`src/rtl/newton_raphson_divide_seq_16_if.sv`:
```
// Request/response bundle for the sequential Newton-Raphson divider.
// master drives start/n/d; slave returns ready/done/q/r/dbz.
interface newton_raphson_divide_seq_16_if;
   logic        start;
   logic [15:0] n;
   logic [15:0] d;
   logic        ready;
   logic        done;
   logic [15:0] q;
   logic [15:0] r;
   logic        dbz;

   modport master (
      output start, n, d,
      input  ready, done, q, r, dbz
   );

   modport slave (
      input  start, n, d,
      output ready, done, q, r, dbz
   );
endinterface

```
`src/rtl/newton_raphson_divide_seq_16.sv`:
```
// Sequential 16-bit unsigned Newton-Raphson divider, one shared multiplier.
// Ports: clk, rst_n (async, active low), bus (slave: start/n/d in, ready/done/q/r/dbz out).
module newton_raphson_divide_seq_16 #(
   parameter int ITERS = 3
) (
   input  logic                           clk,
   input  logic                           rst_n,
   newton_raphson_divide_seq_16_if.slave  bus
);

   typedef enum logic [2:0] {
      S_IDLE, S_NORM, S_EST, S_ITER,
      S_QMUL, S_CORR1, S_CORR2, S_DONE
   } state_t;

   // Reciprocal is Q2.22; 48/17 and 32/17 in the same format.
   localparam logic [23:0] K48 = 24'd11842741;
   localparam logic [23:0] C32 = 24'd7895160;
   localparam logic [23:0] TWO = 24'h800000;
   localparam logic [3:0]  ITER_LAST = 4'(2 * ITERS - 1);

   state_t      state_q, state_d;
   logic [15:0] n_q, n_d;
   logic [15:0] d_q, d_d;
   logic [3:0]  s_q, s_d;
   logic [15:0] dn_q, dn_d;
   logic [23:0] x_q, x_d;
   logic [23:0] e_q, e_d;
   logic [15:0] qe_q, qe_d;
   logic [17:0] rt_q, rt_d;
   logic [3:0]  it_q, it_d;
   logic [15:0] q_q, q_d;
   logic [15:0] r_q, r_d;
   logic        dbz_q, dbz_d;

   logic [23:0] mul_a, mul_b;
   logic [47:0] prod;
   logic [3:0]  lz;
   logic        accept;
   logic [17:0] d_ext;

   function automatic logic [3:0] lzc16(input logic [15:0] v);
      logic [3:0] c;
      c = 4'd15;
      for (int i = 0; i < 16; i++) begin
         if (v[i]) c = 4'(15 - i);
      end
      return c;
   endfunction

   assign lz    = lzc16(d_q);
   assign d_ext = {2'b00, d_q};

   // The only multiplier; every stage steers its operands here.
   assign prod = {24'd0, mul_a} * {24'd0, mul_b};

   always_comb begin
      mul_a = '0;
      mul_b = '0;
      unique case (state_q)
         S_NORM: begin
            mul_a = {8'd0, d_q};
            mul_b = 24'd1 << lz;
         end
         S_EST: begin
            mul_a = {8'd0, dn_q};
            mul_b = C32;
         end
         S_ITER: begin
            if (!it_q[0]) begin
               mul_a = {8'd0, dn_q};
               mul_b = x_q;
            end else begin
               mul_a = x_q;
               mul_b = e_q;
            end
         end
         S_QMUL: begin
            mul_a = {8'd0, n_q};
            mul_b = x_q;
         end
         S_CORR1: begin
            mul_a = {8'd0, qe_q};
            mul_b = {8'd0, d_q};
         end
         default: ;
      endcase
   end

   assign accept = bus.start &&
                   (state_q == S_IDLE || state_q == S_DONE);

   always_comb begin
      state_d = state_q;
      n_d     = n_q;
      d_d     = d_q;
      s_d     = s_q;
      dn_d    = dn_q;
      x_d     = x_q;
      e_d     = e_q;
      qe_d    = qe_q;
      rt_d    = rt_q;
      it_d    = it_q;
      q_d     = q_q;
      r_d     = r_q;
      dbz_d   = dbz_q;
      unique case (state_q)
         S_IDLE, S_DONE: begin
            state_d = S_IDLE;
            if (accept) begin
               n_d  = bus.n;
               d_d  = bus.d;
               it_d = '0;
               if (bus.d == 16'd0) begin
                  state_d = S_DONE;
                  q_d     = 16'hFFFF;
                  r_d     = bus.n;
                  dbz_d   = 1'b1;
               end else begin
                  state_d = S_NORM;
               end
            end
         end
         S_NORM: begin
            s_d     = lz;
            dn_d    = prod[15:0];
            state_d = S_EST;
         end
         S_EST: begin
            x_d     = K48 - prod[39:16];
            state_d = S_ITER;
         end
         S_ITER: begin
            // Even step forms e = 2 - dn*x, odd step x = x*e.
            if (!it_q[0]) e_d = TWO - prod[39:16];
            else          x_d = prod[45:22];
            it_d = it_q + 4'd1;
            if (it_q == ITER_LAST) state_d = S_QMUL;
         end
         S_QMUL: begin
            // n*x carries 22 fraction bits; undo the 16-s normalisation.
            qe_d    = 16'(prod >> (6'd38 - {2'b00, s_q}));
            state_d = S_CORR1;
         end
         S_CORR1: begin
            rt_d    = {2'b00, n_q} - prod[17:0];
            state_d = S_CORR2;
         end
         S_CORR2: begin
            if (rt_q[17]) begin
               q_d = qe_q - 16'd1;
               r_d = 16'(rt_q + d_ext);
            end else if (rt_q >= d_ext) begin
               q_d = qe_q + 16'd1;
               r_d = 16'(rt_q - d_ext);
            end else begin
               q_d = qe_q;
               r_d = rt_q[15:0];
            end
            dbz_d   = 1'b0;
            state_d = S_DONE;
         end
         default: state_d = S_IDLE;
      endcase
   end

   always_ff @(posedge clk or negedge rst_n) begin
      if (!rst_n) begin
         state_q <= S_IDLE;
         n_q     <= '0;
         d_q     <= '0;
         s_q     <= '0;
         dn_q    <= '0;
         x_q     <= '0;
         e_q     <= '0;
         qe_q    <= '0;
         rt_q    <= '0;
         it_q    <= '0;
         q_q     <= '0;
         r_q     <= '0;
         dbz_q   <= 1'b0;
      end else begin
         state_q <= state_d;
         n_q     <= n_d;
         d_q     <= d_d;
         s_q     <= s_d;
         dn_q    <= dn_d;
         x_q     <= x_d;
         e_q     <= e_d;
         qe_q    <= qe_d;
         rt_q    <= rt_d;
         it_q    <= it_d;
         q_q     <= q_d;
         r_q     <= r_d;
         dbz_q   <= dbz_d;
      end
   end

   assign bus.ready = (state_q == S_IDLE) || (state_q == S_DONE);
   assign bus.done  = (state_q == S_DONE);
   assign bus.q     = q_q;
   assign bus.r     = r_q;
   assign bus.dbz   = dbz_q;

endmodule

```
`src/flat_wrapper.sv`:
```
// flat-port wrapper written by rule: the top's interface ports become plain ports
module newton_raphson_divide_seq_16_flat 
#(
   parameter int ITERS = 3
)
  (clk, rst_n, bus_start, bus_n, bus_d, bus_ready, bus_done, bus_q, bus_r, bus_dbz);
  newton_raphson_divide_seq_16_if bus_i ();
  input  logic clk;
  input  logic rst_n;
  input wire logic [$bits(bus_i.start)-1:0] bus_start;
  input wire logic [$bits(bus_i.n)-1:0] bus_n;
  input wire logic [$bits(bus_i.d)-1:0] bus_d;
  output wire logic [$bits(bus_i.ready)-1:0] bus_ready;
  output wire logic [$bits(bus_i.done)-1:0] bus_done;
  output wire logic [$bits(bus_i.q)-1:0] bus_q;
  output wire logic [$bits(bus_i.r)-1:0] bus_r;
  output wire logic [$bits(bus_i.dbz)-1:0] bus_dbz;
  assign bus_i.start = bus_start;
  assign bus_i.n = bus_n;
  assign bus_i.d = bus_d;
  assign bus_ready = bus_i.ready;
  assign bus_done = bus_i.done;
  assign bus_q = bus_i.q;
  assign bus_r = bus_i.r;
  assign bus_dbz = bus_i.dbz;
  newton_raphson_divide_seq_16 #(.ITERS(ITERS)) u_core (.clk(clk), .rst_n(rst_n), .bus(bus_i));
endmodule
```
`config.mk`:
```
export PLATFORM = asap7
export DESIGN_NAME = newton_raphson_divide_seq_16_flat
export DESIGN_NICKNAME = d
export VERILOG_FILES = /design/src/rtl/newton_raphson_divide_seq_16_if.sv /design/src/rtl/newton_raphson_divide_seq_16.sv /design/src/flat_wrapper.sv
export SDC_FILE = /design/constraint.sdc
export NUM_CORES = 2
export LEC_CHECK = 0
export BUFFER_PORTS_ARGS = -buffer_cell BUFx2_ASAP7_75t_R
export CORE_MARGIN = 2
export CORE_UTILIZATION = 50
export CORNER = TC
export CTS_CLUSTER_DIAMETER = 50
export DETAILED_ROUTE_END_ITERATION = 7
export GPL_TIMING_DRIVEN = 0
export PLACE_DENSITY = 0.75
export REMOVE_ABC_BUFFERS = 1
export SLEW_MARGIN = 0
export SYNTH_ARGS = -nofsm -noshare
export SYNTH_HDL_FRONTEND = slang
export SYNTH_SLANG_ARGS = --single-unit
```
`constraint.sdc`:
```
# times in ps, capacitances in fF
create_clock -name clk -period 1403 [get_ports clk]
set_clock_uncertainty 15 [all_clocks]
set_input_delay 70.15 -clock clk [delete_from_list [all_inputs] [get_ports clk]]
set_output_delay 70.15 -clock clk [all_outputs]
set_load 2 [all_outputs]
```
## Word level (Yosys, flattened, before mapping)

Index checks and enable logic that the tools add are counted.

| word-level totals | value |
|---|---|
| logic and storage cells | 92 |
| output and inout port bits | 35 |
| flip-flop bits (word level) | 174 |
| input bits | 35 |

| cells by class | value |
|---|---|
| multipliers | 1 |
| multiplexer cells | 40 |
| shift operators | 2 |
| add/sub/neg operators | 9 |
| magnitude comparators | 1 |
| reductions and logical operators | 13 |
| bitwise operators | 1 |
| equality and inequality tests | 12 |

Operators by type and width:

| kind | count |
|---|---|
| $pmux W24 S5 | 2 |
| $mux W16 | 8 |
| $mux W24 | 3 |
| $pmux W16 S2 | 2 |
| $mux W4 | 15 |
| $mul A24 B24 Y48 | 1 |
| $pmux W24 S2 | 1 |
| $shr A48 B6 Y16 | 1 |
| $sub A24 B24 Y24 const A | 2 |
| $shl A1 B4 Y24 const A | 1 |
| $pmux W3 S7 | 1 |
| $ge A18 B16 Y1 | 1 |
| $sub A16 B18 Y18 | 1 |
| $add A16 B1 Y16 const B | 1 |
| $add A16 B16 Y16 | 1 |
| $logic_not A16 Y1 | 1 |
| $sub A16 B1 Y16 const B | 1 |
| $sub A16 B16 Y16 | 1 |
| $eq A3 B3 Y1 const B | 4 |
| $mux W3 | 3 |
| $ne A2 B1 Y1 const B | 4 |
| $pmux W4 S2 | 1 |
| $reduce_and A2 Y1 | 4 |
| $eq A3 B2 Y1 const B | 2 |
| 13 further kinds | 17 |

## Depth between registers and ports, before layout

| depth | value |
|---|---|
| word-level depth | 20 |
| depth in mapped cells | 43 |
| depth with buffers taken out | 36 |

## Worst setup path before layout

Ideal clock, no wire load.

| path | value |
|---|---|
| path type | register -> register |
| start point | reg u_core.state_q[0] |
| end point | reg u_core.e_q[22] |
| setup time | 18.8 ps |
| path slack | 33.7 ps |
| stages on the path, launching flop included | 35 |
| data required time | 1369.2 ps |
| arrival | 1335.4 ps |
| period minus slack after synthesis | 1369.3 ps |
| cells stage by stage | DFFASRHQNx1 > OR2x2 > OR3x2 > BUFx3 > BUFx2 > BUFx2 > OAI22x1 > AO21x1 > BUFx2 > BUFx2 > AND2x2 > FAx1 > INVx1 > FAx1 > XOR2x2 > XNOR2x2 > AND3x1 > FAx1 > XOR2x2 > FAx1 > XNOR2x2 > OR2x2 > OR4x1 > AO221x2 > AND4x1 > AO21x1 > BUFx6f > AO21x2 > XOR2x2 > AND5x2 > AND5x2 > AND5x2 > AND5x1 > XNOR2x1 > OA21x2 |

| between the ends | value |
|---|---|
| longest elaborated chain between the ends | 4 |
| elaborated cells on any way between the ends | 10 |

Ends and longest elaborated chain:

| item | line | source |
|---|---|---|
| from (decl) | newton_raphson_divide_seq_16.sv:22 | `state_t state_q, state_d;` |
| from (signal assigned) | newton_raphson_divide_seq_16.sv:183 | `state_q <= state_d;` |
| $eq A3 B3 Y1 (tied with other cells) | newton_raphson_divide_seq_16.sv:60 | `unique case (state_q)` |
| $pmux W24 S5 | newton_raphson_divide_seq_16.sv:60 |  |
| $mul A24 B24 Y48 | newton_raphson_divide_seq_16.sv:55 | `assign prod = {24'd0, mul_a} * {24'd0, mul_b};` |
| $sub A24 B24 Y24 | newton_raphson_divide_seq_16.sv:135 | `if (!it_q[0]) e_d = TWO - prod[39:16];` |
| to (signal assigned) | newton_raphson_divide_seq_16.sv:175 | `e_q <= '0;` |
| to (signal assigned) | newton_raphson_divide_seq_16.sv:189 | `e_q <= e_d;` |
| to (decl) | newton_raphson_divide_seq_16.sv:28 | `logic [23:0] e_q, e_d;` |

Parallel ways exist; a longest one is shown, timed or not.
A chain may end at the register's enable or synchronous reset.

## Worst setup path in the final report

| path | value |
|---|---|
| start point | reg u_core.d_q[6] |
| end point | reg u_core.e_q[22] |

| between the ends | value |
|---|---|
| longest elaborated chain between the ends | 14 |
| elaborated cells on any way between the ends | 15 |

Ends and longest elaborated chain:

| item | line | source |
|---|---|---|
| from (decl) | newton_raphson_divide_seq_16.sv:24 | `logic [15:0] d_q, d_d;` |
| from (signal assigned) | newton_raphson_divide_seq_16.sv:171 | `d_q <= '0;` |
| from (signal assigned) | newton_raphson_divide_seq_16.sv:185 | `d_q <= d_d;` |
| $mux W4 (10 in series) | newton_raphson_divide_seq_16.sv:46 | `if (v[i]) c = 4'(15 - i);` |
| $shl A1 B4 Y24 | newton_raphson_divide_seq_16.sv:63 | `mul_b = 24'd1 << lz;` |
| $pmux W24 S5 | newton_raphson_divide_seq_16.sv:60 |  |
| $mul A24 B24 Y48 (*) | newton_raphson_divide_seq_16.sv:55 |  |
| $sub A24 B24 Y24 (*) | newton_raphson_divide_seq_16.sv:135 |  |

Every way passes the cells marked *; elsewhere a longest branch is shown, timed or not.

==> impl_metrics.env <==
export IMPL_wl_per_cell_um=2.81
export IMPL_relSlewSlack_pct=27.9
export IMPL_maxSlewViolCount=0
export IMPL_synth_top_area_cell="FAx1"
export IMPL_die_height_um=35.9
export IMPL_portBuffers=69
export IMPL_rrSetupSlack_ps=19
export IMPL_hold_class="in2reg"
export IMPL_clockBufferDepth=2
export IMPL_yosysMostFrequentCell="INVx1"
export IMPL_h_tree_depth=4
export IMPL_cap_violations=0
export IMPL_fin_nets=5108
export IMPL_syn_area_per_cell_um2=0.115
export IMPL_cts_buffers=17
export IMPL_worstPathRequired_ps=1447
export IMPL_reg2reg_depth=36
export IMPL_die_area_um2=1290
export IMPL_drive_above_1_share_pct=42.5
export IMPL_clk_latency_ps=86
export IMPL_hold_viol_final=0
export IMPL_setup_worst_path_end_class="register"
export IMPL_wl_m2_mm=4.09
export IMPL_grt_first_pass_wirelength_mm=19.8
export IMPL_antenna_cells=0
export IMPL_drc=0
export IMPL_crit_start="u_core.d_q[6]"
export IMPL_synth_cell_types=52
export IMPL_synth_top_area_share_pct=16.4
export IMPL_fillers=4988
export IMPL_finalSetupViolations=0
export IMPL_fin_crit_sh_pct=98.6
export IMPL_rr_startpoint="u_core.d_q[6]"
export IMPL_core_um2=1000
export IMPL_drtIter0Drc=1087
export IMPL_critPathMaxStageDelay_ps=70
export IMPL_cts_sinks=174
export IMPL_hpwl_mm=8.81
export IMPL_detail_route_antenna_nets=0
export IMPL_cts_root_buf="BUFx8"
export IMPL_ys_seq_area_share_pct=13.0
export IMPL_synth_area_leaders="FAx1 (16%), DFFASRHQNx1 (13%), AND2x2 (12%)"
export IMPL_grt_max_degree=62
export IMPL_vias=39731
export IMPL_holdWs_ps=5.39
export IMPL_ios=70
export IMPL_crit_path_start_kind="register"
export IMPL_wl_m4_mm=2.39
export IMPL_path_max_fanout=25
export IMPL_grt_pass1_vias=35211
export IMPL_ys_flop_type="DFFASRHQNx1"
export IMPL_grt_ovfl_total=0
export IMPL_syn_inst=4403
export IMPL_worst_ep_arrival_time_ps=1428
export IMPL_cts_tree="built"
export IMPL_rsz0062_at_grt="yes"
export IMPL_worst_pin_slew_ps=231
export IMPL_async_flop_share_pct=100
export IMPL_max_freq_mhz=723
export IMPL_dr_pass1_iters=4
export IMPL_place_gp_congestion=0.614
export IMPL_synthTopCellsByCount="INVx1 (868), AND2x2 (671), FAx1 (408), XNOR2x2 (360), BUFx2 (224)"
export IMPL_syn_cell_area_um2=507
export IMPL_hold_path_end="u_core.d_q[13]"
export IMPL_rows=117
export IMPL_viasPerCell=7.99
export IMPL_crit_type="reg2reg"
export IMPL_worstHoldStart="bus_d[13]"
export IMPL_yosysWarningCount=1
export IMPL_finalCriticalPeriod_ps=1384
export IMPL_die_x_um=35.9
export IMPL_cpMaxStageDelayCell="AO21x2"
export IMPL_start_util_pct=50.6
export IMPL_clk_pin_slew_ps=15
export IMPL_area_delta_synth_final_pct=7.49
export IMPL_synth_ff_latch_count=174
export IMPL_grt_usage_pct=12.2
export IMPL_routed_wl_mm=14.0
export IMPL_whs_path_depth=3
export IMPL_wl_m3_mm=6.86
export IMPL_rr_endpoint="u_core.e_q[22]"
export IMPL_outcome="finished clean"
==> layout by cell type (no fill, tap or decap), drive strengths merged, types with 10 or more instances in the layout <==
cell type  count
AOI22         22
OAI22         20
OA222         10
AO22          12
OR4           26
DFFASRHQN    174
MAJ          181
BUF          280
NAND2        185
AND3         148
FA           408
OA211         76
AOI211        10
TIEHI        174
NAND3         12
AND2         676
OR3          107
NOR2         136
XNOR2        363
OR2           66
INV          879
OA22          20
AOI21         41
AND4          32
OAI21         67
AO32          23
AO221         45
OA21         114
XOR2         101
AO211         13
AO21         209
==> flip-flops by register name (all words and copies together) (netlist names) <==
register and cells:
u_core.d_q 16, u_core.dn_q 16, u_core.n_q 16, u_core.it_q 4, u_core.s_q 4, u_core.bus.r 16
u_core.rt_q 18, u_core.qe_q 16, u_core.x_q 24, u_core.bus.dbz 1, u_core.bus.q 16, u_core.e_q 24
u_core.state_q 3
==> through the flow <==
step / std cells / worst slack [ps] / TNS, ps / utilization [%] / area [µm²]
4_1_cts: 4860 / -11.0 / -11.0 / 53.2 / 534
3_5_place_dp: 4715 / -318 / -16386 / 51.2 / 514
6_report: 4971 / 19.2 / 0 / 54.4 / 545
3_3_place_gp: 4703 / -327 / -16949 / 50.9 / 511
2_1_floorplan: 4341 / -130 / -4223 / - / 497
5_1_grt: 4971 / -6.79 / -6.79 / 54.4 / 545
==> area by class of cell <==
cell class / instances / area, µm² / area share, %
inverters: 869 / 38.1 / 6.99
well taps: 293 / 8.54 / 1.57
repair buffers: 260 / 25.2 / 4.62
clock buffers: 20 / 5.86 / 1.07
flip-flops and latches: 174 / 66.0 / 12.1
tie cells: 174 / 7.61 / 1.40
clock inverters: 12 / 1.65 / 0.302
multi-input cells: 3169 / 392 / 72.0
==> worst max-delay path by stage <==
stage | to | slack (ps) | cells past startpoint
3_3_place_gp | u_core.e_q[22] | -327 | 34
6_report | u_core.e_q[22] | 19 | 36
4_1_cts | u_core.e_q[22] | -11 | 34
3_5_place_dp | u_core.e_q[22] | -318 | 34
5_1_grt | u_core.e_q[22] | -7 | 37
2_1_floorplan | u_core.e_q[22] | -130 | 34
==> layer usage <==
layer  vias to the layer above  global-route usage (%)  share of wire, %
M6                          12                   0.488              0.62
M7                           -                   0.321              0.16
M5                          37                    2.63               3.5
M3                        3623                    25.5                49
M1                       13404                       -                 -
M2                       22251                    27.1                29
M4                         404                    3.69                17
==> repair_timing <==
action                                 in CTS  in global routing
resized for setup                          30                 22
pin swaps                                  44                 51
hold buffers                               11                  0
setup endpoints to repair                  76                 42
endpoints found under the hold margin      31                  0
gates cloned                               31                 14
setup buffers                              71                 97
==> worst max-delay path, delay by kind of cell, from the launching register on <==
| family | cells | cell delay, ps |
|---|---|---|
| AO/OA/AOI/OAI | 6 | 221 |
| XOR/XNOR | 2 | 62 |
| adder cells (fa/ha/maj) | 7 | 328 |
| buffers and inverters | 10 | 221 |
| flip-flops | 1 | 66 |
| AND/OR/NAND/NOR | 11 | 406 |
==> kinds of logic after synthesis <==
group                    count (synthesis)  share of synthesized area (%)
flip-flops                             174                           13.0
AO/OA/AOI/OAI                          674                           15.5
buffers and inverters                 1104                           11.0
AND/OR/NAND/NOR                       1397                           24.8
adder cells (fa/ha/maj)                589                           21.1
other                                    1                        0.00862
XOR/XNOR                               464                           14.7
Power is left out: the tool's default activity adds up to more than one toggle a clock period on the data nets, which glitch-free logic cannot reach.
